This design was run with a modified .lib file in place of the original IHP SG13G2 PDK's. Gate delays, capacitances and power were changed (see the excerpt below), so these are not the results of the original IHP SG13G2. The PDK's .lef, .gds and wire RC files are unchanged.

===== src/rtl/midi_tx.sv =====
// MIDI transmit path: turns note on/off events into channel-voice messages
// (status, note, velocity) with optional running status, and shifts them out
// as back-to-back 8N1 UART frames on o_tx.
module midi_tx #(
  parameter int BAUD_DIV       = 233,
  parameter int RUNNING_STATUS = 1
) (
  input  logic       i_clk,
  input  logic       i_res,
  input  logic       i_valid,
  output logic       o_ready,
  input  logic       i_note_on,
  input  logic [3:0] i_ch,
  input  logic [6:0] i_note_num,
  input  logic [6:0] i_velocity,
  input  logic       i_rs_clear,
  output logic       o_tx,
  output logic       o_busy,
  output logic       o_msg_done
);

  localparam int                CNT_W      = (BAUD_DIV < 1) ? 1 : $clog2(BAUD_DIV + 1);
  localparam logic [CNT_W-1:0] CNT_RELOAD = CNT_W'(BAUD_DIV);
  localparam logic [3:0]       LAST_BIT   = 4'd9;

  typedef enum logic [2:0] {
    ST_IDLE      = 3'd0,
    ST_SEND_STAT = 3'd1,
    ST_SEND_D1   = 3'd2,
    ST_SEND_D2   = 3'd3,
    ST_DONE      = 3'd4
  } msg_state_e;

  // Line level for frame position idx: 0 = start, 1..8 = data LSB first, 9 = stop.
  function automatic logic tx_bit(input logic [7:0] b, input logic [3:0] idx);
    logic r;
    case (idx)
      4'd0:    r = 1'b0;
      4'd1:    r = b[0];
      4'd2:    r = b[1];
      4'd3:    r = b[2];
      4'd4:    r = b[3];
      4'd5:    r = b[4];
      4'd6:    r = b[5];
      4'd7:    r = b[6];
      4'd8:    r = b[7];
      default: r = 1'b1;
    endcase
    return r;
  endfunction

  // Byte sequence order once the current byte has finished.
  function automatic msg_state_e next_send(input msg_state_e s);
    msg_state_e r;
    case (s)
      ST_SEND_STAT: r = ST_SEND_D1;
      ST_SEND_D1:   r = ST_SEND_D2;
      ST_SEND_D2:   r = ST_DONE;
      default:      r = ST_IDLE;
    endcase
    return r;
  endfunction

  msg_state_e       state_q, state_d;
  logic [3:0]       bit_idx_q, bit_idx_d;
  logic [CNT_W-1:0] cnt_q, cnt_d;
  logic [7:0]       status_q, status_d;
  logic [7:0]       d1_q, d1_d;
  logic [7:0]       d2_q, d2_d;
  logic [7:0]       last_status_q, last_status_d;
  logic             rs_flag_q, rs_flag_d;
  logic             tx_q, tx_d;
  logic             ready_q, ready_d;
  logic             busy_q, busy_d;
  logic             done_q, done_d;

  logic             accept_s;
  logic             bit_end_s;
  logic             stat_done_s;
  logic             skip_stat_s;
  logic [7:0]       new_status_s;
  logic [7:0]       byte_s;

  assign accept_s     = i_valid & ready_q;
  assign bit_end_s    = (cnt_q == '0);
  assign stat_done_s  = (state_q == ST_SEND_STAT) && bit_end_s && (bit_idx_q == LAST_BIT);
  assign new_status_s = {1'b1, 2'b00, i_note_on, i_ch};
  // A pending or simultaneous rs_clear always forces the status byte out.
  assign skip_stat_s  = (RUNNING_STATUS != 0) && (new_status_s == last_status_q) &&
                        !rs_flag_q && !i_rs_clear;

  // Message sequencing, bit timing, running-status bookkeeping and next outputs.
  always_comb begin
    state_d       = state_q;
    bit_idx_d     = bit_idx_q;
    cnt_d         = cnt_q;
    status_d      = status_q;
    d1_d          = d1_q;
    d2_d          = d2_q;
    last_status_d = last_status_q;
    rs_flag_d     = rs_flag_q;
    byte_s        = 8'hFF;

    case (state_q)
      ST_IDLE: begin
        if (accept_s) begin
          status_d  = new_status_s;
          d1_d      = {1'b0, i_note_num};
          d2_d      = {1'b0, i_velocity};
          bit_idx_d = 4'd0;
          cnt_d     = CNT_RELOAD;
          if (skip_stat_s) begin
            state_d = ST_SEND_D1;
          end else begin
            state_d = ST_SEND_STAT;
          end
        end else begin
          state_d = ST_IDLE;
        end
      end
      ST_SEND_STAT, ST_SEND_D1, ST_SEND_D2: begin
        if (bit_end_s) begin
          cnt_d = CNT_RELOAD;
          if (bit_idx_q == LAST_BIT) begin
            bit_idx_d = 4'd0;
            state_d   = next_send(state_q);
          end else begin
            bit_idx_d = bit_idx_q + 4'd1;
          end
        end else begin
          cnt_d = cnt_q - CNT_W'(1);
        end
      end
      ST_DONE: begin
        state_d = ST_IDLE;
      end
      default: begin
        state_d = ST_IDLE;
      end
    endcase

    if (stat_done_s) begin
      last_status_d = status_q;
    end else begin
      last_status_d = last_status_q;
    end

    // A new request wins over the clear from a completing status byte.
    if (i_rs_clear) begin
      rs_flag_d = 1'b1;
    end else if (stat_done_s) begin
      rs_flag_d = 1'b0;
    end else begin
      rs_flag_d = rs_flag_q;
    end

    case (state_d)
      ST_SEND_STAT: byte_s = status_d;
      ST_SEND_D1:   byte_s = d1_d;
      ST_SEND_D2:   byte_s = d2_d;
      default:      byte_s = 8'hFF;
    endcase
  end

  assign ready_d = (state_d == ST_IDLE);
  assign busy_d  = (state_d == ST_SEND_STAT) || (state_d == ST_SEND_D1) || (state_d == ST_SEND_D2);
  assign done_d  = (state_d == ST_DONE);
  assign tx_d    = busy_d ? tx_bit(byte_s, bit_idx_d) : 1'b1;

  // State and output registers with synchronous reset.
  always_ff @(posedge i_clk) begin
    if (i_res) begin
      state_q       <= ST_IDLE;
      bit_idx_q     <= 4'd0;
      cnt_q         <= '0;
      status_q      <= 8'h00;
      d1_q          <= 8'h00;
      d2_q          <= 8'h00;
      last_status_q <= 8'h00;
      rs_flag_q     <= 1'b0;
      tx_q          <= 1'b1;
      ready_q       <= 1'b1;
      busy_q        <= 1'b0;
      done_q        <= 1'b0;
    end else begin
      state_q       <= state_d;
      bit_idx_q     <= bit_idx_d;
      cnt_q         <= cnt_d;
      status_q      <= status_d;
      d1_q          <= d1_d;
      d2_q          <= d2_d;
      last_status_q <= last_status_d;
      rs_flag_q     <= rs_flag_d;
      tx_q          <= tx_d;
      ready_q       <= ready_d;
      busy_q        <= busy_d;
      done_q        <= done_d;
    end
  end

  assign o_tx       = tx_q;
  assign o_ready    = ready_q;
  assign o_busy     = busy_q;
  assign o_msg_done = done_q;

endmodule


===== config.mk =====
export PLATFORM = ihp-sg13g2
export DESIGN_NAME = midi_tx
export DESIGN_NICKNAME = d
export VERILOG_FILES = /design/src/rtl/midi_tx.sv
export SDC_FILE = /design/constraint.sdc
export NUM_CORES = 1
export LEC_CHECK = 0
export BUFFER_PORTS_ARGS = -buffer_cell sg13g2_buf_2
export CAP_MARGIN = 20
export CORE_ASPECT_RATIO = 1.5
export CORE_MARGIN = 20
export CORE_UTILIZATION = 55
export DETAILED_ROUTE_END_ITERATION = 8
export GPL_TIMING_DRIVEN = 0
export LIB_FILES = /design/modified/sg13g2_stdcell_typ_1p20V_25C.lib
export PLACE_DENSITY_LB_ADDON = 0.12
export SLEW_MARGIN = 0
export SYNTH_ARGS = -nofsm -noshare
export SYNTH_HDL_FRONTEND = slang
export SYNTH_SLANG_ARGS = --single-unit

===== constraint.sdc =====
create_clock -name i_clk -period 3.11 [get_ports i_clk]
set_input_delay 0.622 -clock i_clk [delete_from_list [all_inputs] [get_ports i_clk]]
set_output_delay 0.622 -clock i_clk [all_outputs]
set_load 0.01 [all_outputs]

===== ihp-sg13g2_excerpts/config.mk =====
# Some lines of ihp-sg13g2/config.mk
# A value set with ?= is a default, which the design's own settings replace.
export DONT_USE_CELLS += \
sg13g2_lgcp_1 \
sg13g2_sighold \
sg13g2_slgcp_1 \
sg13g2_dfrbp_2
export IO_PLACER_V ?= Metal2
export IO_PLACER_H ?= Metal3
export MIN_ROUTING_LAYER    ?= Metal2
export MAX_ROUTING_LAYER    ?= Metal5

===== ihp-sg13g2_excerpts/tech.lef =====
# Some lines of ihp-sg13g2/lef/sg13g2_tech.lef
LAYER Metal2
  TYPE ROUTING ;
  DIRECTION VERTICAL ;
  PITCH 0.48 ;
  WIDTH 0.20 ;
END Metal2
LAYER Metal3
  TYPE ROUTING ;
  DIRECTION HORIZONTAL ;
  PITCH 0.42 ;
  WIDTH 0.20 ;
END Metal3
LAYER Metal4
  TYPE ROUTING ;
  DIRECTION VERTICAL ;
  PITCH 0.48 ;
  WIDTH 0.20 ;
END Metal4
LAYER Metal5
  TYPE ROUTING ;
  DIRECTION HORIZONTAL ;
  PITCH 0.42 ;
  WIDTH 0.20 ;
END Metal5
# Some lines of ihp-sg13g2/lef/sg13g2_stdcell.lef
SITE CoreSite
  CLASS CORE ;
  SIZE 0.48 BY 3.78 ;
END CoreSite

===== ihp-sg13g2_excerpts/setRC.tcl =====
# Some lines of ihp-sg13g2/setRC.tcl
# kohm/um and pF/um, for estimates until the routed wires are extracted.
set_layer_rc -layer Metal2 -resistance 2.53519E-03 -capacitance 1.69121E-04
set_layer_rc -layer Metal3 -resistance 1.54329E-03 -capacitance 1.82832E-04
set_layer_rc -layer Metal4 -resistance 6.31424E-04 -capacitance 1.66454E-04
set_layer_rc -layer Metal5 -resistance 6.84051E-04 -capacitance 8.57431E-05
set_wire_rc -signal -resistance 2.07259E-03 -capacitance 1.73072E-04
set_wire_rc -clock -resistance 2.48603E-03 -capacitance 1.44812E-04

===== ihp-sg13g2_excerpts/modified/cells.lib =====
/* Modified .lib (not the original IHP SG13G2 values) */
/* Excerpt of the modified library that the flow read. Cells: for some kinds of gate, the type with
   the most total area after synthesis of the first run. It also covers part of the worst setup path
   after layout of the first run. Delay tables are given for some arcs of that path, cut to the rows
   and columns near its slews and loads. Of an arc's conditions, only those that set its delay on
   the path are kept. Further tables are examples, with their first few index points only. Other
   cells, attributes and tables are omitted. */
/* /design/modified/sg13g2_stdcell_typ_1p20V_25C.lib (modified) */
library (sg13g2_stdcell_typ_1p20V_25C) {
  delay_model : table_lookup;
  capacitive_load_unit (1,pf);
  leakage_power_unit : "1pW";
  time_unit : "1ns";
  voltage_unit : "1V";
  input_threshold_pct_fall : 50;
  input_threshold_pct_rise : 50;
  nom_voltage : 1.2;
  output_threshold_pct_fall : 50;
  output_threshold_pct_rise : 50;
  slew_lower_threshold_pct_fall : 20;
  slew_lower_threshold_pct_rise : 20;
  slew_upper_threshold_pct_fall : 80;
  slew_upper_threshold_pct_rise : 80;
  power_lut_template (POWER_7x7ds1) {
    variable_1 : input_transition_time;
    variable_2 : total_output_net_capacitance;
  }
  lu_table_template (TIMING_DELAY_7x7ds1) {
    variable_1 : input_net_transition;
    variable_2 : total_output_net_capacitance;
  }
  power_lut_template (passive_POWER_7x1ds1) {
    variable_1 : input_transition_time;
  }
  cell (sg13g2_a21oi_1) {
    area : 9.072;
    cell_leakage_power : 77.8444;
    pin (Y) {
      direction : "output";
      function : "!((A1*A2)+B1)";
    }
    pin (A1) {
      direction : "input";
      capacitance : 0.00232072;
    }
    pin (A2) {
      direction : "input";
      capacitance : 0.00234811;
    }
    pin (B1) {
      direction : "input";
      capacitance : 0.00221628;
    }
  }
  cell (sg13g2_a21oi_2) {
    area : 14.5152;
    pin (Y) {
      direction : "output";
      function : "!((A1*A2)+B1)";
      timing () {
        related_pin : "B1";
        timing_sense : negative_unate;
        timing_type : combinational;
        when : "(A1 * !A2)";
        cell_rise (TIMING_DELAY_7x7ds1) {
          index_1 ("0.0186, 0.0966, 0.174");
          index_2 ("0.001, 0.0468");
          values ( \
            "0.0602988, 0.265797", \
            "0.0990814, 0.318651", \
            "0.121753, 0.369503" \
          );
        }
      }
    }
    pin (A1) {
      direction : "input";
      capacitance : 0.00447604;
    }
    pin (A2) {
      direction : "input";
      capacitance : 0.00468182;
    }
    pin (B1) {
      direction : "input";
      capacitance : 0.00434288;
    }
  }
  cell (sg13g2_and2_1) {
    area : 9.072;
    cell_leakage_power : 184.397;
    pin (X) {
      direction : "output";
      function : "(A*B)";
      timing () {
        related_pin : "A";
        timing_sense : positive_unate;
        timing_type : combinational;
        cell_rise (TIMING_DELAY_7x7ds1) {
          index_1 ("0.0186, 0.0966, 0.174");
          index_2 ("0.001, 0.0234");
          values ( \
            "0.0649715, 0.13238", \
            "0.0965175, 0.16488", \
            "0.117219, 0.186391" \
          );
        }
      }
    }
    pin (A) {
      direction : "input";
      capacitance : 0.00221203;
    }
    pin (B) {
      direction : "input";
      capacitance : 0.00220642;
    }
  }
  cell (sg13g2_buf_1) {
    area : 7.2576;
    cell_leakage_power : 148.928;
    pin (X) {
      direction : "output";
      function : "A";
      timing () {
        related_pin : "A";
        timing_sense : positive_unate;
        timing_type : combinational;
        cell_fall (TIMING_DELAY_7x7ds1) {
          index_1 ("0.0186, 0.0966, 0.174");
          index_2 ("0.0234, 0.039");
          values ( \
            "0.132706, 0.175612", \
            "0.174827, 0.217815", \
            "0.201061, 0.244182" \
          );
        }
      }
    }
    pin (A) {
      direction : "input";
      capacitance : 0.00174281;
    }
  }
  cell (sg13g2_dfrbpq_1) {
    area : 48.9888;
    cell_leakage_power : 643.25;
    pin (Q) {
      direction : "output";
      function : "IQ";
      timing () {
        related_pin : "CLK";
        timing_sense : non_unate;
        timing_type : rising_edge;
        cell_fall (TIMING_DELAY_7x7ds1) {
          index_1 ("0.0186, 0.0966");
          index_2 ("0.001, 0.0234, 0.039");
          values ( \
            "0.225256, 0.305312, 0.355847", \
            "0.280165, 0.360405, 0.41114" \
          );
        }
      }
    }
    pin (CLK) {
      direction : "input";
      capacitance : 0.00249271;
      internal_power () {
        rise_power (passive_POWER_7x1ds1) {
          index_1 ("0.0186, 0.0966");
          values ( \
            "0.0117096, 0.0113001" \
          );
        }
      }
    }
    pin (D) {
      direction : "input";
      capacitance : 0.00127766;
    }
    pin (RESET_B) {
      direction : "input";
      capacitance : 0.00457799;
    }
    ff (IQ,IQN) {
      clear : "RESET_B'";
      clocked_on : "CLK";
      next_state : "D";
    }
  }
  cell (sg13g2_inv_1) {
    area : 5.4432;
    cell_leakage_power : 87.5744;
    pin (Y) {
      direction : "output";
      function : "!(A)";
      timing () {
        related_pin : "A";
        timing_sense : negative_unate;
        timing_type : combinational;
        cell_rise (TIMING_DELAY_7x7ds1) {
          index_1 ("0.0186, 0.0966");
          index_2 ("0.001, 0.0234, 0.039");
          values ( \
            "0.0310527, 0.128194, 0.193487", \
            "0.0601484, 0.192342, 0.260236" \
          );
        }
      }
    }
    pin (A) {
      direction : "input";
      capacitance : 0.00332624;
    }
  }
  cell (sg13g2_mux2_1) {
    area : 18.144;
    cell_leakage_power : 182.291;
    pin (X) {
      direction : "output";
      function : "(!S*A0)+(S*A1)";
      timing () {
        related_pin : "A0";
        timing_sense : positive_unate;
        timing_type : combinational;
        cell_rise (TIMING_DELAY_7x7ds1) {
          index_1 ("0.0186, 0.0966, 0.174");
          index_2 ("0.001, 0.0234");
          values ( \
            "0.0723191, 0.136964", \
            "0.104828, 0.169777", \
            "0.12695, 0.192716" \
          );
        }
      }
      internal_power () {
        related_pin : "S";
        rise_power (POWER_7x7ds1) {
          index_1 ("0.0186, 0.0966");
          index_2 ("0.001, 0.0234, 0.039");
          values ( \
            "0.0110737, 0.011538, 0.0115715", \
            "0.0109622, 0.011403, 0.0114743" \
          );
        }
      }
    }
    pin (A0) {
      direction : "input";
      capacitance : 0.00222444;
    }
    pin (A1) {
      direction : "input";
      capacitance : 0.00230769;
    }
    pin (S) {
      direction : "input";
      capacitance : 0.00404025;
    }
  }
  cell (sg13g2_nand2_1) {
    area : 7.2576;
    cell_leakage_power : 64.9965;
    pin (Y) {
      direction : "output";
      function : "!(A*B)";
      internal_power () {
        related_pin : "B";
        rise_power (POWER_7x7ds1) {
          index_1 ("0.0186, 0.0966");
          index_2 ("0.001, 0.0234");
          values ( \
            "0.00122762, 0.00132047", \
            "0.00113161, 0.0012348" \
          );
        }
      }
    }
    pin (A) {
      direction : "input";
      capacitance : 0.00305909;
    }
    pin (B) {
      direction : "input";
      capacitance : 0.00315681;
    }
  }
  cell (sg13g2_nand4_1) {
    area : 10.8864;
    pin (Y) {
      direction : "output";
      function : "!(A*B*C*D)";
      timing () {
        related_pin : "C";
        timing_sense : negative_unate;
        timing_type : combinational;
        cell_fall (TIMING_DELAY_7x7ds1) {
          index_1 ("0.0186, 0.0966, 0.174");
          index_2 ("0.001, 0.0234, 0.039");
          values ( \
            "0.0783978, 0.254543, 0.375825", \
            "0.103792, 0.284231, 0.405926", \
            "0.121535, 0.310038, 0.43242" \
          );
        }
      }
    }
    pin (A) {
      direction : "input";
      capacitance : 0.00304329;
    }
    pin (B) {
      direction : "input";
      capacitance : 0.00319096;
    }
    pin (C) {
      direction : "input";
      capacitance : 0.00321081;
    }
    pin (D) {
      direction : "input";
      capacitance : 0.0031793;
    }
  }
  cell (sg13g2_nor2_1) {
    area : 7.2576;
    cell_leakage_power : 98.679;
    pin (Y) {
      direction : "output";
      function : "!(A+B)";
    }
    pin (A) {
      direction : "input";
      capacitance : 0.00279743;
    }
    pin (B) {
      direction : "input";
      capacitance : 0.00268554;
    }
  }
  cell (sg13g2_nor2b_1) {
    area : 9.072;
    pin (Y) {
      direction : "output";
      function : "!(A+!B_N)";
      timing () {
        related_pin : "A";
        timing_sense : negative_unate;
        timing_type : combinational;
        cell_fall (TIMING_DELAY_7x7ds1) {
          index_1 ("0.0186, 0.0966, 0.174, 0.3294");
          index_2 ("0.001, 0.0234");
          values ( \
            "0.0308295, 0.103935", \
            "0.0607417, 0.168901", \
            "0.0768186, 0.217352", \
            "0.0969506, 0.289824" \
          );
        }
      }
    }
    pin (A) {
      direction : "input";
      capacitance : 0.0026896;
    }
    pin (B_N) {
      direction : "input";
      capacitance : 0.00208466;
    }
  }
  cell (sg13g2_o21ai_1) {
    area : 9.072;
    cell_leakage_power : 117.775;
    pin (Y) {
      direction : "output";
      function : "!((A1+A2)*B1)";
      timing () {
        related_pin : "B1";
        timing_sense : negative_unate;
        timing_type : combinational;
        when : "(!A1 * A2)";
        cell_fall (TIMING_DELAY_7x7ds1) {
          index_1 ("0.174, 0.3294");
          index_2 ("0.001, 0.0234");
          values ( \
            "0.0723335, 0.230443", \
            "0.0887151, 0.290819" \
          );
        }
      }
    }
    pin (A1) {
      direction : "input";
      capacitance : 0.0030344;
    }
    pin (A2) {
      direction : "input";
      capacitance : 0.00300654;
    }
    pin (B1) {
      direction : "input";
      capacitance : 0.00288867;
    }
  }
  cell (sg13g2_or4_1) {
    area : 14.5152;
    cell_leakage_power : 79.4298;
    pin (X) {
      direction : "output";
      function : "(A+B+C+D)";
      timing () {
        related_pin : "A";
        timing_sense : positive_unate;
        timing_type : combinational;
        cell_rise (TIMING_DELAY_7x7ds1) {
          index_1 ("0.0186, 0.0966, 0.174");
          index_2 ("0.001, 0.0234, 0.039");
          values ( \
            "0.0655235, 0.133075, 0.175935", \
            "0.107311, 0.174714, 0.217588", \
            "0.136187, 0.204788, 0.247506" \
          );
        }
      }
    }
    pin (A) {
      direction : "input";
      capacitance : 0.00207028;
    }
    pin (B) {
      direction : "input";
      capacitance : 0.00199772;
    }
    pin (C) {
      direction : "input";
      capacitance : 0.00197151;
    }
    pin (D) {
      direction : "input";
      capacitance : 0.00190583;
    }
  }
  cell (sg13g2_tiehi) {
    area : 7.2576;
    cell_leakage_power : 43.5496;
    pin (L_HI) {
      direction : "output";
      function : "1";
    }
  }
  cell (sg13g2_xor2_1) {
    area : 14.5152;
    cell_leakage_power : 242.11;
    pin (X) {
      direction : "output";
      function : "(A^B)";
      timing () {
        related_pin : "A";
        timing_sense : non_unate;
        timing_type : combinational;
        cell_rise (TIMING_DELAY_7x7ds1) {
          index_1 ("0.0186, 0.0966");
          index_2 ("0.001, 0.0234, 0.039");
          values ( \
            "0.0557899, 0.181134, 0.266981", \
            "0.0829726, 0.212579, 0.298706" \
          );
        }
      }
    }
    pin (A) {
      direction : "input";
      capacitance : 0.00436641;
    }
    pin (B) {
      direction : "input";
      capacitance : 0.00390306;
    }
  }
}

Results with the modified .lib:
==> Yosys cells after proc, flatten, opt, wreduce, memory -nomap -nowiden <==
Index checks and enable logic that the tools add are counted.
{ "totals": {"out_inout_bits": 4, "word_cells": 74, "regBits": 52} }
{ "op_classes": {"eq_ne": 18, "reduce_logical": 17, "add_sub_neg": 2, "n_mux": 23, "n_bitwise": 2} }
{ "ops": {"columns": ["operator", "n"], "rows": [
  ["$mux 8", 8],
  ["$pmux 8 s3", 1],
  ["$eq 4x3->1 const B", 4],
  ["$pmux 8 s2", 1],
  ["$eq 3x2->1 const B", 4],
  ["$mux 4", 3],
  ["$mux 3", 3],
  ["$pmux 1 s9", 1],
  ["$pmux 3 s3", 1],
  ["$eq 4x2->1 const B", 2],
  ["$eq 4x4->1 const B", 2],
  ["$eq 8x8->1", 1],
  ["$logic_not 8->1", 1],
  ["$pmux 4 s2", 1],
  ["$sub 8x1->8 const B", 1],
  ["$eq 3x1->1 const B", 2],
  ["$logic_not 3->1", 2],
  ["$pmux 3 s2", 1],
  ["$add 4x1->4 const B", 1],
  ["$eq 4x1->1 const B", 1],
  ["$logic_and 1x1->1", 4],
  ["$logic_not 4->1", 1],
  ["$reduce_bool 2->1", 2],
  ["$eq 3x3->1 const B", 1],
  ["other kinds (10)", 13]
]} }

==> Longest topological paths before layout <==
Gate-level depths: netlist of the first run.
{ "depth": {"ltp_word": 11, "depth_mapped": 12, "depth_no_buf": 9} }

==> Worst setup path after synthesis of the first run <==
OpenSTA, ideal clock, no wires.
{ "synth_timing": {"path_type": "input-to-reg", "start": "in i_ch[0]", "end": "reg tx_q, in the netlist o_tx", "cell_stages": 10, "path_slack_ps": 889, "path_buffers": 1, "t_required_ps": 2913, "arrival_ps": 2024, "setup_ps": 197, "cell_sequence": "xor2_1 nor4_1 and2_1 a221oi_1 buf_4 nor2_2 a22oi_1 a221oi_1 a21o_1 nand4_1"} }
{ "synth_between": {"elab_chain_cells": 11, "word_cells_on_any_way": 17, "cone_classes": "eq/ne (4); mux (7); bitwise (1); reduce/logical (5)"} }
{ "synth_lines": {"columns": ["element", "line", "source"], "rows": [
  ["start, declared", "13", "input logic [3:0] i_ch,"],
  ["parallel branches: the longest is 11 deep, another holds $pmux 1 s9", null, null],
  ["end signal, assigned", "194", "tx_q <= tx_d;"],
  ["end, declared", "72", "logic tx_q, tx_d;"]
]} }
Parallel ways; which one is timed is not known.
A chain may end at the register's enable or synchronous reset.

==> Use of the excerpt's cells after synthesis of the first run <==
{ "synth_cell_usage": {"columns": ["cell", "n", "total_area_um2"], "rows": [
  ["dfrbpq_1", 51, 2498.4],
  ["nand2_1", 48, 348.4],
  ["mux2_1", 16, 290.3],
  ["a21oi_1", 29, 263.1],
  ["nor2_1", 26, 188.7],
  ["nor2b_1", 19, 172.4],
  ["o21ai_1", 15, 136.1],
  ["and2_1", 10, 90.7],
  ["buf_1", 12, 87.1],
  ["xor2_1", 5, 72.6],
  ["inv_1", 11, 59.9],
  ["or4_1", 4, 58.1],
  ["a21oi_2", 2, 29.0],
  ["nand4_1", 1, 10.9],
  ["tiehi", 1, 7.3],
  ["types not in the excerpt (21)", 85, 995.8],
  ["all cells", 335, 5308.7]
]} }

==> Worst setup path after layout of the first run, arc by arc <==
With extracted wires. A load is pins plus wire; the timer also models wire resistance, so a delay can differ from the table's value at that load.
{ "layout_path_start": {"path_type": "reg-to-reg", "launch_clock_arrival_ns": 0.2987} }
{ "layout_arcs": {"columns": ["cell", "pins", "edge_in_out", "input_wire_delay_ns", "in_slew_ns", "output_load_pF", "arc_delay_ns", "out_arrival_ns"], "rows": [
  ["dfrbpq_1", "CLK -> Q", "rise -> fall", 0.0000, 0.0627, 0.0076, 0.2799, 0.5786],
  ["buf_4", "A -> X", "fall -> fall", 0.0000, 0.0473, 0.0312, 0.1194, 0.6980],
  ["buf_2", "A -> X", "fall -> fall", 0.0005, 0.0466, 0.0140, 0.1126, 0.8112],
  ["buf_1", "A -> X", "fall -> fall", 0.0002, 0.0420, 0.0360, 0.1798, 0.9911],
  ["a21oi_2", "B1 -> Y", "fall -> rise", 0.0002, 0.1435, 0.0104, 0.1614, 1.1528],
  ["buf_1", "A -> X", "rise -> rise", 0.0001, 0.1276, 0.0383, 0.2449, 1.3978],
  ["o21ai_1", "B1 -> Y", "rise -> fall", 0.0005, 0.1988, 0.0036, 0.0942, 1.4925],
  ["a22oi_1", "A2 -> Y", "fall -> rise", 0.0000, 0.0737, 0.0181, 0.2767, 1.7693],
  ["buf_8", "A -> X", "rise -> rise", 0.0003, 0.2752, 0.0132, 0.1803, 1.9498],
  ["buf_1", "A -> X", "rise -> rise", 0.0001, 0.0401, 0.0331, 0.1865, 2.1364],
  ["nor2b_1", "A -> Y", "rise -> fall", 0.0004, 0.1730, 0.0034, 0.0918, 2.2286],
  ["a221oi_1", "A2 -> Y", "fall -> rise", 0.0000, 0.0632, 0.0051, 0.2585, 2.4872],
  ["a21o_1", "A1 -> X", "rise -> rise", 0.0000, 0.1963, 0.0048, 0.2397, 2.7269],
  ["nand4_1", "C -> Y", "rise -> fall", 0.0000, 0.0583, 0.0022, 0.1005, 2.8274]
]} }
{ "layout_capture": {"arrival_ns": 2.8274, "t_required_ns": 3.2152, "path_slack_ns": 0.3878} }

Results with the modified .lib:
==> impl_metrics.toml, run 1 <==
[pwr]
power_frac_comb_pct = 11.5
power_density_nw_per_um2 = 236
p_clk_share_pct = 21.2
p_leak_uw = 0.189
irDropWorstVdd_mv = 2.39
p_switching_uw = 243
p_seq_share_pct = 67.4
sw_frac_of_total_pct = 16.6
p_int_uw = 1220

[synthesis]
synth_area_leaders = "dfrbpq_1 47%, nand2_1 6.6%, mux2_1 5.5%, a21oi_1 5.0%, nor2_1 3.6%"
yosysTopAreaCellShare_pct = 47.1
syn_avg_cell_area_um2 = 15.8
synth_most_common_cell = "dfrbpq_1"
synth_mux_area_share_pct = 6.56
synth_simple_gate_area_share_pct = 27.4
synth_compound_area_share_pct = 11.9
synth_comb_area_leader = "simple AND/OR/NAND/NOR gates"
synth_flop_cell = "dfrbpq_1"
synth_cells = 335
synth_xor_area_share_pct = 1.64
yosys.cell_types.count = 36
synth-seq-cells = 51
yosysWarnings = 1
synth_area_leader_cell = "dfrbpq_1"
synth_common_cells = "51 x dfrbpq_1, 48 x nand2_1, 29 x a21oi_1"
synth_area_um2 = 5310
yosysSeqAreaShare_pct = 47.1

[global_routing]
gr-usage-all-layers_pct = 7.84
grt_overflow = 0
grt_pass1_vias = 2531
grt_max_degree = 9
grt_pass1_wl_um = 16400
antenna_found_initial = 0

[placement]
port_buffers = 26
place_congestion = 0.478
dpl.hpwl_um = 8130

[cts]
cts_tree = "built"
clock_sinks = 51
cts_buffers = 9
cts_buffer_depth = 2
h-tree-depth = 3
root_buffer = "buf_4"
ctsResizeCount = 0
post-cts-setup-buffer-count = 0
clk_latency_ps = 300
path_clk_slew_ps = 60
postCtsHoldBufs = 0

[floorplan]
die_w_um = 120
rows = 31
die_area_um2 = 19300
start_util_pct = 56.9
die_h_um = 160
pin_count = 27
coreArea_um2 = 9340
tapCellCount = 0

[sta]
finalCritPeriodShare_pct = 87.5
fin_setup_tns_ps = 0
relSlewSlack_pct = 83.3
period_minus_slack_ps = 2720
hold_violations = 0
fmax_ghz = 0.367
finalSetupViolations = 0
rsz0062_at_grt = "false"
whs_ps = 385
worstMarginPinSlew_ps = 418
fin_worst_skew_ps = 8.43
slew_viol_final = 0
drv_fanout = 0

[cells_and_area]
antenna_cells = 0
nNetsFinal = 461
drive_gt1_share_pct = 14.3
syn_to_final_growth_pct = 17.3

[drt]
vias = 2523
wl_um = 10200
wl_metal3_um = 4020
routedWlPerCell_um = 23.2
first_pass_iters = 4
route.detailed.drc = 0
wl_metal2_um = 5750
via_per_inst = 5.72
ant_nets = 0
drtIter0Drc = 136
dr_wl_metal4_um = 475

[worst_setup_path]
path_class = "reg2reg"
worstPathRequired_ps = 3220
cp-start-kind = "flop"
cp-startpoint = "o_msg_done"
crit_end = "o_tx"
cp-end-kind = "flop"
r2r_cells = 13
cp.arrival_ps = 2830
r2r-end = "o_tx"
cp_max_fo = 8
rrSetupSlack_ps = 390
r2r_start = "o_msg_done"

[status]
status = "finished clean"

[worst_hold_path]
hp-class = "reg2reg"

[run]
cap_violations = 0
-- worst max-delay path: stages (launching register included) --
cell and delay (ps):
dfrbpq_1 280, buf_4 120, buf_2 110, buf_1 180, a21oi_2 160, buf_1 240
o21ai_1 90, a22oi_1 280, buf_8 180, buf_1 190, nor2b_1 90, a221oi_1 260
a21o_1 240, nand4_1 100
-- cell type report --
type	count	area, um^2
fill	507	3110
tie	51	370
multi-input combinational	249	2520
sequential	51	2500
inverter	11	59.9
timing repair buffer	42	352
clock buffer	14	203
buffer	23	223
-- per-stage QoR --
stage / area (um^2) / cells / util, % / total power (uW) / setup slack [ps]
global placement: 5910 / 411 / 63.3 / 1160 / 393
detailed placement: 6020 / 427 / 64.5 / 1170 / 314
floorplan: 5670 / 385 / - / 1120 / 889
global route: 6230 / 441 / 66.7 / 1530 / 179
CTS: 6230 / 441 / 66.7 / 1470 / 409
finish: 6230 / 441 / 66.7 / 1470 / 388
-- cells by family (layout without fill, tap and decap cells) --
kind of cell           after synthesis  after routing
AND/OR/NAND/NOR                    163            163
flip-flops                          51             51
other                                1             51
AO/OA/AOI/OAI                       62             62
buffers and inverters               34             90
XOR/XNOR                             6              6
multiplexers                        18             18
-- how the worst min path moves through the flow --
stage	startpoint	end	slack, ps	cells past startpoint
floorplan	d2_q[7]	d2_q[7]	340	1
global placement	d2_q[7]	d2_q[7]	360	1
detailed placement	d2_q[7]	d2_q[7]	360	1
CTS	d2_q[7]	d2_q[7]	380	1
global route	d2_q[7]	d2_q[7]	400	1
finish	d2_q[7]	d2_q[7]	390	1
-- flip-flops by register name (all words and copies together), names as in the netlist, 2 cells and up --
| name | count |
|---|---|
| d2_q | 8 |
| status_q | 8 |
| last_status_q | 8 |
| state_q | 2 |
| cnt_q | 8 |
| d1_q | 8 |
| bit_idx_q | 4 |
-- cells in the final DEF (no fill, tap or decap), drive strengths merged, types with 15 or more instances in the layout --
cell type,count
a21oi,31
buf,79
dfrbpq,51
mux2,17
nand2,49
nor2,28
nor2b,19
nor3,15
o21ai,15
tiehi,51
-- power groups by stage --
stage,clock network (uW),logic (uW),registers [uW]
global route,350,188,989
detailed placement,0,166,1010
floorplan,0,115,1000
global placement,0,157,1000
finish,311,168,989
CTS,318,167,989
-- metal layers --
layer   share of wire, %  global-route usage [%]  up-vias
Metal4               4.6                       0        0
Metal3                39                    10.9       74
Metal2                56                    21.6     1112
Metal5                 0                       0        -
Metal1                 -                       -     1337
(Power assumes the default switching activity.)
==> inputs of run 2 (changes only) <==
Settings changed: CTS_BUF_LIST set to sg13g2_buf_16.
Results with the modified .lib:
==> run 2 against run 1 <==
Compared with the run above:
- final cell count did not move
- count of clock-buffer cells in the layout decreased by 5
- clock skew fell by 5.0 ps
- maximum frequency up 0.61%
- register-to-register slack gained 20 ps
==> impl_metrics.toml, run 2 (synthesized netlist as in run 1, its figures left out) <==
[drt]
first_pass_iters = 4
maxUsedRoutingLayer = "Metal4"
ant_nets = 0
via_per_inst = 5.78
wl_metal2_um = 5710
vias = 2551
route.detailed.drc = 0
dr_wl_metal4_um = 593
routedWlPerCell_um = 23.4
wl_um = 10300
wl_metal3_um = 4010
drtIter0Drc = 140

[placement]
post-place-cells = 427
detailedPlace.worstSlack_ps = 314
port_buffers = 26
place_congestion = 0.478
dpl.hpwl_um = 8130

[status]
status = "finished clean"

[worst_setup_path]
r2r-end = "o_tx"
cp-end-kind = "flop"
cp_max_fo = 8
cp.arrival_ps = 2700
path_class = "reg2reg"
r2r_start = "o_msg_done"
worstPathRequired_ps = 3110
r2r_cells = 13
rrSetupSlack_ps = 400
cp-start-kind = "flop"

[cells_and_area]
fin_cells = 441
multi_input_area_um2 = 2520
syn_to_final_growth_pct = 21.7
nNetsFinal = 461
drive_gt1_share_pct = 13.2
n_fill_cell = 489
seq_area_um2 = 2500
mostFrequentLayoutCells = "51 x dfrbpq_1, 51 x tiehi, 48 x nand2_1, 32 x buf_2, 29 x a21oi_1"
antenna_cells = 0

[sta]
hold_violations = 0
fin_worst_skew_ps = 3.39
finalSetupViolations = 0
setup_ws_ps = 404
rsz0062_at_grt = "false"
fin_setup_tns_ps = 0
period_minus_slack_ps = 2710
worstMarginPinSlew_ps = 436
relSlewSlack_pct = 82.6
drv_fanout = 0
slew_viol_final = 0
finalCritPeriodShare_pct = 87.0
whs_ps = 372
fmax_ghz = 0.370

[floorplan]
die_area_um2 = 19300
die_w_um = 120
start_util_pct = 56.9
rows = 31
tapCellCount = 0
die_h_um = 160
coreArea_um2 = 9340
pin_count = 27

[global_routing]
grt_max_degree = 9
antenna_found_initial = 0
gr-usage-all-layers_pct = 7.81
grt_pass1_vias = 2503
grt_overflow = 0
grt_pass1_wl_um = 16300

[pwr]
power_frac_comb_pct = 9.4
power_density_nw_per_um2 = 277
p_switching_uw = 283
irDropWorstVdd_mv = 3.13
power_uw = 1790
p_seq_share_pct = 55.7
p_leak_uw = 0.189
p_clk_share_pct = 34.9
sw_frac_of_total_pct = 15.8
p_int_uw = 1510

[cts]
cts_buffer_depth = 2
root_buffer = "buf_16"
clk_latency_ps = 190
ctsResizeCount = 0
path_clk_slew_ps = 30
clock_sinks = 51
cts_buffers = 9
post-cts-setup-buffer-count = 0
h-tree-depth = 3
cts_tree = "built"
postCtsHoldBufs = 0

[worst_hold_path]
min_from = "d2_q[7]"
hp-class = "reg2reg"
hold_depth = 1
hold_end = "d2_q[7]"

[run]
cap_violations = 0
[run 2: cell types whose count changed in the layout (fill, tap and decap cells not counted)]
cell	previous run	this run
buf_4	18	4
buf_16	0	9
inv_1	11	16
[run 2: area by class of cell]
| type | count | share of cell area, % |
|---|---|---|
| clock buffers | 9 | 6.32 |
| plain buffers | 23 | 3.46 |
| repair buffers | 42 | 5.45 |
| tie cells | 51 | 5.73 |
| inverters | 11 | 0.927 |
| clock inverters | 5 | 0.421 |
| multi-input cells | 249 | 39.0 |
| flip-flops and latches | 51 | 38.7 |
[run 2: how the worst max path moves through the flow]
stage                from   end  slack, ps  cells after the start
6_report       o_msg_done  o_tx        400                     13
4_1_cts        o_msg_done  o_tx        440                     13
5_1_grt        o_msg_done  o_tx        210                     13
2_1_floorplan     i_ch[0]  o_tx        890                     10
3_5_place_dp      i_valid  o_tx        310                     12
3_3_place_gp      i_ch[3]  o_tx        390                     10
[run 2: worst max-delay path, stage by stage (launching register included)]
cell and delay [ps]:
dfrbpq_1 260, buf_4 120, buf_2 110, buf_1 180
a21oi_2 160, buf_1 240, o21ai_1 90, a22oi_1 280
buf_8 180, buf_1 190, nor2b_1 90, a221oi_1 250
a21o_1 240, nand4_1 100
[run 2: metrics by stage]
stage                     area, um^2  util (%)
after floorplan                 5670         -
after global placement          5910      63.3
after detailed placement        6020      64.5
after CTS                       6460      69.2
after global routing            6460      69.2
final                           6460      69.2
[run 2: routing by layer]
layer / track usage [%] / vias up
Metal5: 0 / -
Metal4: 0 / 0
Metal3: 10.8 / 84
Metal2: 21.7 / 1127
Metal1: - / 1340
[run 2: power groups by stage]
stage / sequential, uW / clock [uW] / combinational [uW]
2_1_floorplan: 1000 / 0 / 115
3_3_place_gp: 1000 / 0 / 157
3_5_place_dp: 1010 / 0 / 166
4_1_cts: 996 / 633 / 167
5_1_grt: 998 / 662 / 188
6_report: 996 / 625 / 168
